`config.mk`:
```
export PLATFORM = asap7
export DESIGN_NAME = text_char_fetch
export DESIGN_NICKNAME = d
export VERILOG_FILES = /design/src/rtl/text_char_fetch.sv
export SDC_FILE = /design/constraint.sdc
export NUM_CORES = 1
export LEC_CHECK = 0
export BUFFER_PORTS_ARGS = -buffer_cell BUFx4_ASAP7_75t_R
export CORE_ASPECT_RATIO = 1.1
export CORE_MARGIN = 2
export CORE_UTILIZATION = 55
export CORNER = TC
export DETAILED_ROUTE_END_ITERATION = 10
export GPL_ROUTABILITY_DRIVEN = 0
export GPL_TIMING_DRIVEN = 0
export PLACE_DENSITY = 0.82
export RECOVER_POWER = 100
export SYNTH_ARGS = -nofsm -noshare
export SYNTH_HDL_FRONTEND = slang
export SYNTH_SLANG_ARGS = --single-unit
```
`constraint.sdc`:
```
# times in ps, capacitances in fF
create_clock -name clk -period 500 [get_ports clk]
set_input_delay 25 -clock clk [delete_from_list [all_inputs] [get_ports clk]]
set_output_delay 25 -clock clk [all_outputs]
set_load 2 [all_outputs]
```
`src/rtl/text_char_fetch.sv`:
```
// Text-mode pixel front end: sync-gen coordinates -> VRAM cell read -> font-ROM read -> glyph dot.
// Three pixel-period pipeline with delay-matched blank/sync and a blinking underline cursor.
module text_char_fetch #(
  parameter int H_ACTIVE     = 640,
  parameter int V_ACTIVE     = 480,
  parameter int COLS         = 80,
  parameter int ROWS         = 30,
  parameter int VRAM_AW      = 12,
  parameter int BLINK_FRAMES = 30
) (
  input  logic               clk,
  input  logic               rst_n,
  input  logic               pix_ce,
  input  logic [10:0]        hcount,
  input  logic [10:0]        vcount,
  input  logic               blank_in,
  input  logic               hsync_in,
  input  logic               vsync_in,
  output logic [VRAM_AW-1:0] vram_addr,
  input  logic [23:0]        vram_data,
  output logic [11:0]        font_addr,
  input  logic [7:0]         font_data,
  input  logic [VRAM_AW-1:0] cursor_addr,
  input  logic               cursor_en,
  output logic [15:0]        char_color,
  output logic               font_dot,
  output logic               blank_out,
  output logic               hsync_out,
  output logic               vsync_out
);

  localparam int          FW        = (BLINK_FRAMES > 1) ? $clog2(BLINK_FRAMES) : 1;
  localparam logic [FW-1:0] FCNT_MAX = FW'(BLINK_FRAMES - 1);
  localparam logic [10:0] H_LIM     = 11'(H_ACTIVE);
  localparam logic [10:0] V_LIM     = 11'(V_ACTIVE);
  localparam logic [6:0]  R_LIM     = 7'(ROWS);

  logic [6:0]         row;
  logic [7:0]         col;
  logic [VRAM_AW-1:0] row_w;
  logic [VRAM_AW-1:0] col_w;
  logic [VRAM_AW-1:0] cell_addr;
  logic               in_vis;

  assign row   = vcount[10:4];
  assign col   = hcount[10:3];
  assign row_w = VRAM_AW'(row);
  assign col_w = VRAM_AW'(col);

  // 80 columns is the common case: shift-add instead of a multiplier.
  generate
    if (COLS == 80) begin : g_mul80
      assign cell_addr = (row_w << 6) + (row_w << 4) + col_w;
    end else begin : g_mul
      assign cell_addr = row_w * VRAM_AW'(COLS) + col_w;
    end
  endgenerate

  assign in_vis = (hcount < H_LIM) && (vcount < V_LIM) && (row < R_LIM);

  // Stage 1 / stage 2 pipe registers
  logic [2:0]  bit1, bit2;
  logic [3:0]  grow1, grow2;
  logic        curs1, curs2;
  logic        blank1, blank2;
  logic        hs1, hs2, vs1, vs2;
  logic [15:0] col2;

  // Blink state
  logic [FW-1:0] fcnt;
  logic          blink_on;
  logic          vsync_prev;

  logic dot_raw;
  logic dot;

  assign dot_raw = font_data[3'd7 - bit2];
  // Underline cursor: invert the bottom two glyph rows of the cursor cell.
  assign dot     = dot_raw ^ (curs2 & cursor_en & blink_on & (grow2 >= 4'd14));

  always_ff @(posedge clk or negedge rst_n) begin
    if (!rst_n) begin
      vram_addr  <= '0;
      curs1      <= 1'b0;
      bit1       <= '0;
      grow1      <= '0;
      blank1     <= 1'b1;
      hs1        <= 1'b1;
      vs1        <= 1'b1;
      col2       <= '0;
      font_addr  <= '0;
      bit2       <= '0;
      grow2      <= '0;
      curs2      <= 1'b0;
      blank2     <= 1'b1;
      hs2        <= 1'b1;
      vs2        <= 1'b1;
      font_dot   <= 1'b0;
      char_color <= '0;
      blank_out  <= 1'b1;
      hsync_out  <= 1'b1;
      vsync_out  <= 1'b1;
      fcnt       <= '0;
      blink_on   <= 1'b1;
      vsync_prev <= 1'b1;
    end else if (pix_ce) begin
      vram_addr <= in_vis ? cell_addr : '0;
      curs1     <= in_vis && (cell_addr == cursor_addr);
      bit1      <= hcount[2:0];
      grow1     <= vcount[3:0];
      blank1    <= blank_in;
      hs1       <= hsync_in;
      vs1       <= vsync_in;

      col2      <= vram_data[15:0];
      font_addr <= {vram_data[23:16], grow1};
      bit2      <= bit1;
      grow2     <= grow1;
      curs2     <= curs1;
      blank2    <= blank1;
      hs2       <= hs1;
      vs2       <= vs1;

      if (blank2) begin
        font_dot   <= 1'b0;
        char_color <= '0;
      end else begin
        font_dot   <= dot;
        char_color <= col2;
      end
      blank_out <= blank2;
      hsync_out <= hs2;
      vsync_out <= vs2;

      vsync_prev <= vsync_in;
      if (vsync_prev && !vsync_in) begin
        if (fcnt == FCNT_MAX) begin
          fcnt     <= '0;
          blink_on <= ~blink_on;
        end else begin
          fcnt <= fcnt + 1'b1;
        end
      end
    end
  end

endmodule

```
# Word-level counts from Yosys, hierarchy flattened
# Index checks and enable logic that the tools add are counted.
[word_totals] regBits=88 out_inout_bits=44
[op_classes] addsub=4 magnitude_cmp=5 eq_ne=2 n_mux=6 n_bitwise=5 reduce_logical=7
[op_table] operator="16-bit 2-to-1 mux" n=1
[op_table] operator="12-bit by 11-bit adder with 12-bit output" n=1
[op_table] operator="12-bit by 8-bit adder with 12-bit output" n=1
[op_table] operator="12-bit equality test" n=1
[op_table] operator="12-bit 2-to-1 mux" n=1
[op_table] operator="11-bit by 10-bit less-than comparator with 1-bit output, second input constant" n=1
[op_table] operator="11-bit by 9-bit less-than comparator with 1-bit output, second input constant" n=1
[op_table] operator="7-bit by 5-bit less-than comparator with 1-bit output, second input constant" n=1
[op_table] operator="5-bit by 1-bit adder with 5-bit output, second input constant" n=1
[op_table] operator="5-bit equality test, second input constant" n=1
[op_table] operator="5-bit 2-to-1 mux" n=1
[op_table] operator="4-bit >= comparator, second input constant" n=1
[op_table] operator="1-bit logical AND" n=4
[op_table] operator="3-bit by 4-bit less-than comparator with 1-bit output, second input constant" n=1
[op_table] operator="1-bit AND" n=3
[op_table] operator="1-bit binary-select mux with 3-bit select" n=1
[op_table] operator="3-bit AND reduction" n=1
[op_table] operator="3-bit subtractor, first input constant" n=1
[op_table] operator="1-bit 2-to-1 mux" n=2
[op_table] operator="2-bit AND reduction" n=1
[op_table] operator="1-bit zero test" n=1
[op_table] operator="1-bit NOT" n=1
[op_table] operator="1-bit XOR" n=1

# Logic depth before layout (Yosys ltp)
# Gate-level depths: netlist of run 1.
[depth] word_depth=5 depth_mapped=11 ltp_nobuf=11

# Least setup slack after synthesis of run 1
# No wires, ideal clock.
[synth_path] path_kind="input to register" from="input vcount[7]" to="register curs1" setup_time_ps=19.0 arrival_time_ps=385.3 t_required_ps=481.0 setup_slack_ps=95.7 path_stages=10 n_path_buf=1 cell_sequence="BUFx2 -> INVx1 -> FAx1 -> MAJx2 -> MAJx2 -> OR3x1 -> OA211x2 -> AO32x1 -> XOR2x2 -> AO31x2"
[synth_between] elab_chain_len=4 word_cells_on_any_way=8 cone_classes="add/sub: 2; order compare: 2; eq/ne: 1; reduce/logical: 3"
[synth_lines] element="from (decl)" line_no="15" rtl="input logic [10:0] vcount,"
[synth_lines] element="12-bit by 11-bit adder with 12-bit output / 11-bit by 9-bit less-than comparator with 1-bit output (equally long branches)" line_no="53, 59"
[synth_lines] element="12-bit by 8-bit adder with 12-bit output / 1-bit logical AND (equally long branches)" line_no="53, 59"
[synth_lines] element="12-bit equality test / 1-bit logical AND (equally long branches)" line_no="108, 59"
[synth_lines] element="1-bit logical AND (*)" line_no="108" rtl="curs1 <= in_vis && (cell_addr == cursor_addr);"
[synth_lines] element="to (signal assigned)" line_no="108"
[synth_lines] element="to (decl)" line_no="64" rtl="logic curs1, curs2;"
# Every way passes the cells marked *; elsewhere a longest branch is shown, timed or not.
# A chain may end at the register's enable or synchronous reset.

# Final worst setup path of run 1
# Same ends and word-level chain as after synthesis.

==> metrics.txt, run 1 <==
max-slew violations 85; failing checks slew limit; drt first pass iters 4; drt first-iter violations 112; routed length per instance approximately 1.9 um; unrepaired setup endpoints after global routing no; CP arrival between 400 and 500 ps; CTS buffer count 9; maxcap violations 0; CTS clk-pin slew, worst paths approximately 26 ps; hold_buf cts 30; Avg Cell Area, Syn between 0.15 and 0.2 sq um; width of the die ~14 um; Hold Path Depth 3; Seq cells post-synth 84; Synth Instances 406; peak supply drop roughly 0.0025 V; Core Area 108 sq um; register area share after synthesis 51.4%; Total Wirelength 1430 um; Rows 40; Routed Antenna Nets 0; post-CTS setup buffers 0; Boundary Pins 117; Initial Util 57.1%; clock root cell BUFx4; Synth warnings 1; PostCTS Resize Cnt 0; GRT overflow 0; vias 4564; crit share post-route 74.2%; outcome complete, but fails checks; die height 15.1 um; dpl hpwl between 1000 and 1500 um; final hold slack 2.89 ps; CP Class input port to flip-flop; number of port buffers 114; clk sinks 84; Via density 6.12; P per Cell Area roughly 5500 mW/mm^2; worst skew pair latency approximately 64 ps; vias in the first global route approximately 4400; full die area around 210 sq um; n_diodes 0; r2r worst-path depth 7; Fin. Hold Viols 0; Crit Path Max Fanout 10; # setup viols final 0; mapped cell area 61.9 sq um; Fmax around 2.7 GHz; Worst setup SP type input port; number of H-tree levels 3; reported leakage power ~60 nW; GRT Util Overall 8.02%; Remaining DRCs 0; worst clock skew 4.31 ps; Final min period 371 ps; Max-slew headroom -18.9%; Layout Utilization 77.9%; share of layout cells above drive strength 1 41.0%; Synth cell types 31; worst hold path type input port to flip-flop; Layout area overhead 36.5%; fin cells 746; first-pass GRT wire length between 2000 and 2500 um; Fin Setup TNS 0 ps; # fillers 548; Placed Cells 683; Clock Path Buffers 2; CP required 545 ps; fin nets ~740; CP Capture Type flip-flop; Worst Tran Pin Value between 300 and 400 ps; CTS tree done; largest net degree at the start of global routing 85
-- registers in the layout, summed over array words and instances (netlist names) --
name and cells:
bit2 3, col2 16, bit1 3, fcnt 5, hsync_out 1, grow1 4, vsync_out 1, blank_out 1
blink_on 1, font_dot 1, curs2 1, hs1 1, vs1 1, vram_addr 12, blank2 1, hs2 1
curs1 1, font_addr 12, char_color 16, blank1 1, vs2 1
-- through the flow --
stage                     total power [mW]  instance area, sq um  worst slack [ps]
after CTS                            0.466                  83.3               130
after global placement               0.346                  79.5              71.1
final                                0.467                  84.5               129
after floorplan                      0.301                  65.5              95.7
after global routing                 0.482                  84.5               119
after detailed placement             0.349                  79.5              65.2
-- synth_stat cells (all sizes together) --
master	instances	share of area [%]
XNOR2	16	4.2
OAI22	8	1.9
AO32	1	0.19
OR5	2	0.38
NOR2	29	4.1
AO21	39	5.5
OR4	3	0.49
AND5	1	0.19
OR3	22	3.1
TIEHI	1	0.071
AOI21	3	0.57
OA21	17	2.8
AND4	3	0.49
AND3	4	0.57
AO22	5	1.1
AND2	16	2.4
MAJ	3	0.64
FA	3	0.99
AO31	1	0.38
OA211	6	1.1
OR2	3	0.42
XOR2	13	3.4
NAND2	17	2.4
OAI21	21	4.0
BUF	21	2.5
DFFASRHQN	84	51
OA221	1	0.38
INV	63	4.5
-- cells in the final DEF (no fill, tap or decap) --
master and instances:
XNOR2x1 1, OAI22x1 8, BUFx10 1, NOR2x1 29, AOI21x1 3, OA21x2 17
AO22x1 5, MAJx2 3, OR5x1 2, AND4x1 3, XOR2x2 13, OA211x2 6
BUFx3 1, DFFASRHQNx1 84, AO31x2 1, AND2x4 1, AND5x1 1, FAx1 3
OR3x1 22, INVx1 63, OR4x1 3, OAI21x1 21, INVx3 2, INVx5 1
OR2x2 3, NAND2x1 17, AND3x1 4, AND2x2 15, AO21x1 39, AO32x1 1
XNOR2x2 15, TIEHIx1 84, BUFx2 71, BUFx4 122, OA221x2 1
-- logic make-up after synthesis --
group | after synthesis | synth area share [%]
AOI/OAI and AO/OA | 102 | 17.9
xor gates and xnor gates | 29 | 7.54
adders and majority gates | 6 | 1.63
buffers and inverters | 84 | 6.95
DFF | 84 | 51.4
other | 1 | 0.0707
and+or+nand+nor | 100 | 14.5
-- worst paths after layout --
check	startpoint	end	slack, ps
worst min-delay path	vram_data[1]	col2[1]	3
worst min register to register	char_color[7]	char_color[7]	55
worst max register to register	bit2[0]	font_dot	251
worst max-delay path	vcount[7]	curs1	129
min in group asynchronous	rst_n	font_addr[6]	59
max in group asynchronous	rst_n	vs1	294
-- cell type report --
class	instances	area, sq um	share of cell area (%)
sequential	84	31.8	37.7
clock inverter	3	0.248	0.293
clock buffer	13	1.34	1.59
multi-input combinational	237	25.7	30.4
inverter	63	2.76	3.26
tap	80	2.33	2.76
tie	84	3.67	4.35
timing repair buffer	161	15.0	17.8
buffer	21	1.55	1.83
-- report_power, final --
group	switching (mW)	internal [mW]
clock network	0.0663	0.0495
registers	0.0177	0.180
logic	0.0701	0.0836
-- critical path: stages --
cell,delay (ps)
BUFx2,27
INVx1,17
FAx1,96
MAJx2,45
MAJx2,36
OR3x1,31
OA211x2,37
AO32x1,40
XOR2x2,39
AO31x2,21
-- metal layers --
metal / vias to the layer above / GRT usage [%] / routed length (um)
M7: - / 0 / 0
M6: 0 / 0 / 0
M5: 0 / 3.32 / 93
M4: 72 / 4.29 / 190
M3: 314 / 16.5 / 703
M2: 2447 / 15.3 / 440
M1: 1731 / - / -
No activity file was read; power rests on OpenSTA's default activity.
==> inputs of run 2 (changes only) <==
==> constraint.sdc (replaced) <==
# times in ps, capacitances in fF
create_clock -name clk -period 355 [get_ports clk]
set_input_delay 17.75 -clock clk [delete_from_list [all_inputs] [get_ports clk]]
set_output_delay 17.75 -clock clk [all_outputs]
set_load 2 [all_outputs]
==> run 2 against run 1 <==
  * The run still ends with slew limit unresolved
  * Global-route usage increased by 0.34 points
  * Non-clock buffer count increased by 30
  * Sequential share of layout area fell by 1.3 points
  * Combinational power increased by 45%
  * Clock skew increased by 0.12 ps
  * Cell count up 4.0%
  * Flip-flop and latch count is the same
  * Hold slack improved by 6.4 ps
==> metrics.txt, run 2 (synthesis results as in run 1) <==
r2r startpoint vs1; unrepaired setup endpoints after global routing no; clock root cell BUFx4; max-slew violations 85 (unchanged); Worst setup SP type input port; dpl hpwl 1080 um (-0.72%); Cell Chain, Critical Path BUFx4 > INVx1 > FAx1 > MAJx2 > MAJx2 > OR3x1 > OA211x2 > AO32x1 > XOR2x2 > AO31x2; Pwr Total 684 uW (+46%); PostCTS Resize Cnt 0 (unchanged); CP peak stage delay 90 ps (-6 ps); CP most frequent cell MAJx2; Hold Path Depth 4 (+1); Layout area overhead 41.2%; reported leakage power 61.5 nW (+5.0%); Fmax 2.88 GHz; number of H-tree levels 3 (unchanged); CTS buffer count 9 (unchanged); Clock Path Buffers 2 (unchanged); worst hold path type input port to flip-flop; die height 15.1 um (unchanged); largest net degree at the start of global routing 85 (unchanged); full die area 213 sq um (unchanged); min-delay src vcount[3]; vias 4766 (+4.4%); failing checks slew limit; worst clock skew 4.42 ps (+0.118 ps); CP arrival 394 ps (-22 ps); peak supply drop 0.00433 V (+72%); # setup viols final 0 (unchanged); Core Area 108 sq um (unchanged); Layout Utilization 80.6% (+2.7 points); Largest regs char_color: 16 flops, col2: 16 flops; worst skew pair latency 65 ps (about the same); M2 wire length 444 um (+0.91%); fin nets 767 (+4.1%); routed length per instance 1.87 um (-2.3%); width of the die 14.1 um (unchanged); Boundary Pins 117 (unchanged); vias in the first global route 4568 (+4.4%); n_diodes 0 (unchanged); clk sinks 84 (unchanged); Fin Setup TNS 0 ps (unchanged); M4 Wirelength 191 um (+0.53%); maxcap violations 0 (unchanged); FF-to-FF End blink_on; Final min period about 350 ps; pre-CTS WS -74.6 ps (-140 ps); Worst Tran Pin Value 407 ps (+26.8 ps); Initial Util 57.1% (unchanged); Total Wirelength 1450 um (+1.6%); CP required 401 ps (-143 ps); r2r worst-path depth 4 (-3); GRT Util Overall 8.35% (+0.34 points); crit-path leading delay family adder cells; Routed Antenna Nets 0 (unchanged); CP Capture Type flip-flop; drt first pass iters 4 (unchanged); DR WL M3 737 um (+4.8%); Crit Path Max Fanout 6 (-4); outcome complete, but fails checks; CP Buf/Inv Count 2 (unchanged); Remaining DRCs 0 (unchanged); R2R setup slack 111 ps (-140 ps); Final WS setup 7.80 ps (-121 ps); crit share post-route 97.8%; Fin. Hold Viols 0 (unchanged); most frequent cells in the layout BUFx4 (122), BUFx2 (96), DFFASRHQNx1 (84), TIEHIx1 (84), INVx1 (62); Hold Path End grow1[3]; Max-slew headroom -27.2% (-8.4 points); number of port buffers 114 (unchanged); first-pass GRT wire length 2310 um (+4.7%); drt first-iter violations 133 (+19%); Via density 6.14 (+0.39%); P per Cell Area 7820 mW/mm^2 (+42%); Rows 40 (unchanged); Slowest-stage cell, CP FAx1; share of layout cells above drive strength 1 43.7% (+2.7 points); CP Class input port to flip-flop; CTS clk-pin slew, worst paths 28 ps (+2 ps); GRT overflow 0 (unchanged); commonest non-fill, non-tap cell in the layout BUFx4; CTS tree done
==> run 2: cell types whose count changed in the layout (fill, tap and decap cells not counted) <==
cell / delta
BUFx2: +25
INVx5: +2
BUFx10: +1
BUFx12f: +1
BUFx3: +1
CKINVDCx6p67: +1
INVx1: -1
INVx3: -1
INVx4: +1
==> run 2: worst register-to-register path, stage delays in order (launching register included) <==
cell	delay [ps]
DFFASRHQNx1	73
OR3x1	41
OR3x1	46
OR3x1	37
XOR2x2	34
==> run 2: power by group <==
part	leakage, nW	switching [mW]	internal (mW)
clock	2.30	0.104	0.0779
combinational	45.1	0.101	0.123
sequential	14.0	0.0250	0.253
total	61.5	0.230	0.454
==> run 2: worst max-delay path by stage <==
| stage | startpoint | endpoint | slack, ps | cells after the start |
|---|---|---|---|---|
| 3_3_place_gp | vcount[5] | curs1 | -67 | 10 |
| 2_1_floorplan | vcount[7] | curs1 | -24 | 10 |
| 3_5_place_dp | vcount[5] | curs1 | -75 | 10 |
| 6_report | vcount[5] | curs1 | 8 | 10 |
| 4_1_cts | vcount[5] | curs1 | 9 | 10 |
| 5_1_grt | vcount[5] | curs1 | 0.2 | 10 |
==> run 2: stage by stage <==
stage | area [sq um] | std cells | hold WS [ps]
final | 87.4 | 776 | 9.28
after global routing | 87.4 | 776 | 5.66
after CTS | 87.3 | 774 | 0.00799
after detailed placement | 79.7 | 683 | 49.3
after global placement | 79.7 | 683 | 49.0
after floorplan | 65.8 | 489 | -8.92
==> run 2: repair_timing <==
item	CTS	global route
hold endpoints to repair	90	3
hold buffers	74	2
pin swaps	0	1
setup buffers	1	0
setup endpoints to repair	1	1
==> run 2: final cells by class <==
type | instances | area [sq um]
plain buffers | 21 | 1.74
tie cells | 84 | 3.67
flip-flops and latches | 84 | 31.8
inverters | 63 | 2.81
well taps | 80 | 2.33
fillers | 516 | 21.1
repair buffers | 191 | 17.2
clock inverters | 5 | 0.714
clock buffers | 11 | 1.33
multi-input cells | 237 | 25.7
==> run 2: metal layers <==
metal	part of all wire, %	track usage [%]
M2	31	16.6
M3	51	17.3
M4	13	3.85
M5	5.4	3.08
M6	0	0
M7	0	0
==> inputs of run 3 (changes only) <==
--- a/config.mk
+++ b/config.mk
@@ -8,12 +8,12 @@
 export BUFFER_PORTS_ARGS = -buffer_cell BUFx4_ASAP7_75t_R
 export CORE_ASPECT_RATIO = 1.1
 export CORE_MARGIN = 2
-export CORE_UTILIZATION = 55
+export CORE_UTILIZATION = 49
 export CORNER = TC
 export DETAILED_ROUTE_END_ITERATION = 10
 export GPL_ROUTABILITY_DRIVEN = 0
 export GPL_TIMING_DRIVEN = 0
-export PLACE_DENSITY = 0.82
+export PLACE_DENSITY = 0.78
 export RECOVER_POWER = 100
 export SYNTH_ARGS = -nofsm -noshare
 export SYNTH_HDL_FRONTEND = slang
==> constraint.sdc (replaced) <==
# times in ps, capacitances in fF
create_clock -name clk -period 285 [get_ports clk]
set_input_delay 14.25 -clock clk [delete_from_list [all_inputs] [get_ports clk]]
set_output_delay 14.25 -clock clk [all_outputs]
set_load 2 [all_outputs]
==> run 3 against run 2 <==
  * The run ends with slew limit, setup timing unresolved
  * First-iteration DRC count is 23% lower
  * Setup slack worse by 37 ps
  * Wire length is 2.3% higher
  * Sequential power is 24% higher
  * Count of clock-buffer cells in the layout stayed put
  * Clock skew is 0.20 ps lower
  * Cell area is 2.1% higher
  * Utilization is 8.3 points lower
  * Clock power is 23% higher
  * Critical path depth is 2 higher
  * Critical path type unchanged
  * Critical endpoint unchanged
  * Largest power group unchanged
==> metrics.txt, run 3 (synthesis results as in run 1) <==
Worst Tran Pin Value 390 ps (-17.1 ps); Rows 43 (+7.5%); share of layout cells above drive strength 1 44.9% (+1.3 points); max-slew violations 85 (unchanged); Fin Setup TNS -39.0 ps (-39.0 ps); FF+latch area 31.8 sq um (unchanged); clock root cell BUFx4; Core Area 124 sq um (+14%); full die area 232 sq um (+8.8%); P per Cell Area 9640 mW/mm^2 (+23%); peak supply drop 0.00555 V (+28%); worst skew pair latency 65 ps (about the same); Remaining DRCs 0 (unchanged); CP arrival 360 ps (-34 ps); CTS tree done; R2R setup slack 40 ps (-71 ps); M2 GRT Util 16.0% (-0.65 points); vias 4843 (+1.6%); number of H-tree levels 3 (unchanged); Boundary Pins 117 (unchanged); Fmax around 3.2 GHz; clk sinks 84 (unchanged); CP required 330 ps (-71 ps); drt first pass iters 4 (unchanged); FF-to-FF End blink_on; CP Capture Type flip-flop; pre-CTS WS -140 ps (-65.5 ps); M4 usage 3.38% (-0.46 points); maxcap violations 0 (unchanged); Clock Path Buffers 2 (unchanged); first-pass GRT wire length 2330 um (+0.95%); Total Wirelength 1490 um (+2.3%); worst hold path type input port to flip-flop; Initial Util 50.1% (-6.9 points); footprint of the multi-input gates 25.7 sq um (unchanged); Post-DP Area 79.9 sq um (+0.22%); Final WS setup -29.5 ps (-37.3 ps); M3 GRT Util 15.5% (-1.9 points); Placed Cells 689 (+0.88%); fin cells 798 (+2.8%); failing checks slew limit, setup timing; outcome complete, but fails checks; GRT Util Overall 7.73% (-0.63 points); Crit Path Max Fanout 4 (-2); routed length per instance 1.86 um (-0.48%); # fillers 605 (+17%); Via density 6.07 (-1.2%); crit share post-route 110%; largest net degree at the start of global routing 85 (unchanged); Fin. Hold Viols 0 (unchanged); Layout area overhead 44.2%; Final min period 314 ps; r2r startpoint vs1; r2r worst-path depth 4 (unchanged); width of the die 14.7 um (+4.3%); unrepaired setup endpoints after global routing yes; reported leakage power 63.6 nW (+3.5%); vias in the first global route 4706 (+3.0%); most used routing layer M2; Max-slew headroom -21.9% (+5.3 points); most frequent cells in the layout BUFx4 (118), BUFx2 (101), DFFASRHQNx1 (84), TIEHIx1 (84), INVx1 (62); CTS clk-pin slew, worst paths 30 ps (+2 ps); Routed Antenna Nets 0 (unchanged); Largest regs char_color: 16 flops, col2: 16 flops; # setup viols final 2 (+2); die height 15.8 um (+4.4%); worst clock skew 4.22 ps (-0.203 ps); dpl hpwl 1070 um (-0.86%); worst setup path endpoint curs1; Worst setup startpoint hcount[8]; fin nets 783 (+2.1%); final hold slack 3.49 ps (-5.79 ps); CP Class input port to flip-flop; commonest non-fill, non-tap cell in the layout BUFx4; fin area 89.2 sq um (+2.1%); CTS buffer count 9 (unchanged); n_diodes 0 (unchanged); drt first-iter violations 103 (-23%); GRT overflow 0 (unchanged); number of port buffers 114 (unchanged); Worst setup SP type input port
-- run 3: worst max-delay path, stage by stage --
cell	delay, ps
BUFx4	25
XNOR2x2	33
NOR2x1	16
FAx1	32
INVx1	16
MAJx2	32
MAJx2	30
OR3x1	29
OA211x2	37
AO32x1	35
XOR2x2	37
AO31x2	21
-- run 3: stage by stage --
| step | total power, mW | util [%] |
|---|---|---|
| 2_1_floorplan | 0.529 | - |
| 3_3_place_gp | 0.608 | 64.7 |
| 3_5_place_dp | 0.613 | 64.7 |
| 4_1_cts | 0.860 | 71.8 |
| 5_1_grt | 0.891 | 72.2 |
| 6_report | 0.860 | 72.2 |
-- run 3: worst min path at each step --
stage             startpoint             to  slack, ps  cells past startpoint
6_report       vram_data[17]   font_addr[5]          3                      4
5_1_grt        vram_data[17]   font_addr[5]       -0.2                      4
4_1_cts        vram_data[23]  font_addr[11]          3                      4
3_5_place_dp    vram_data[2]        col2[2]         46                      2
3_3_place_gp    vram_data[2]        col2[2]         46                      2
2_1_floorplan          rst_n         blank1        -12                      0
-- run 3: metal layers --
layer	vias up	wire (um)
M7	-	0
M6	2	0
M5	2	94
M4	77	169
M3	310	725
M2	2629	496
M1	1823	-
-- run 3: layout make-up --
type | instances | share of cell area [%]
Tap cell | 86 | 2.81
Tie cell | 84 | 4.12
Clock buffer | 11 | 1.45
Clock inverter | 5 | 0.801
Timing Repair Buffer | 207 | 21.2
Multi-Input combinational cell | 237 | 28.8
Buffer | 21 | 1.94
Sequential cell | 84 | 35.7
Inverter | 63 | 3.15
-- run 3: what timing repair did --
| item | 4_1_cts | 5_1_grt |
|---|---|---|
| gates resized for setup | 8 | 1 |
| setup endpoints to repair | 2 | 2 |
| hold endpoints to repair | 115 | 13 |
| hold buffers | 73 | 5 |
| setup buffers | 12 | 4 |
| pin swaps | 11 | 5 |
-- run 3: where the power goes --
| group | total (mW) | leakage [nW] | internal [mW] | switching (mW) |
|---|---|---|---|---|
| clock network | 0.223 | 2.25 | 0.0940 | 0.129 |
| registers | 0.346 | 14.0 | 0.315 | 0.0307 |
| logic | 0.292 | 47.3 | 0.163 | 0.128 |
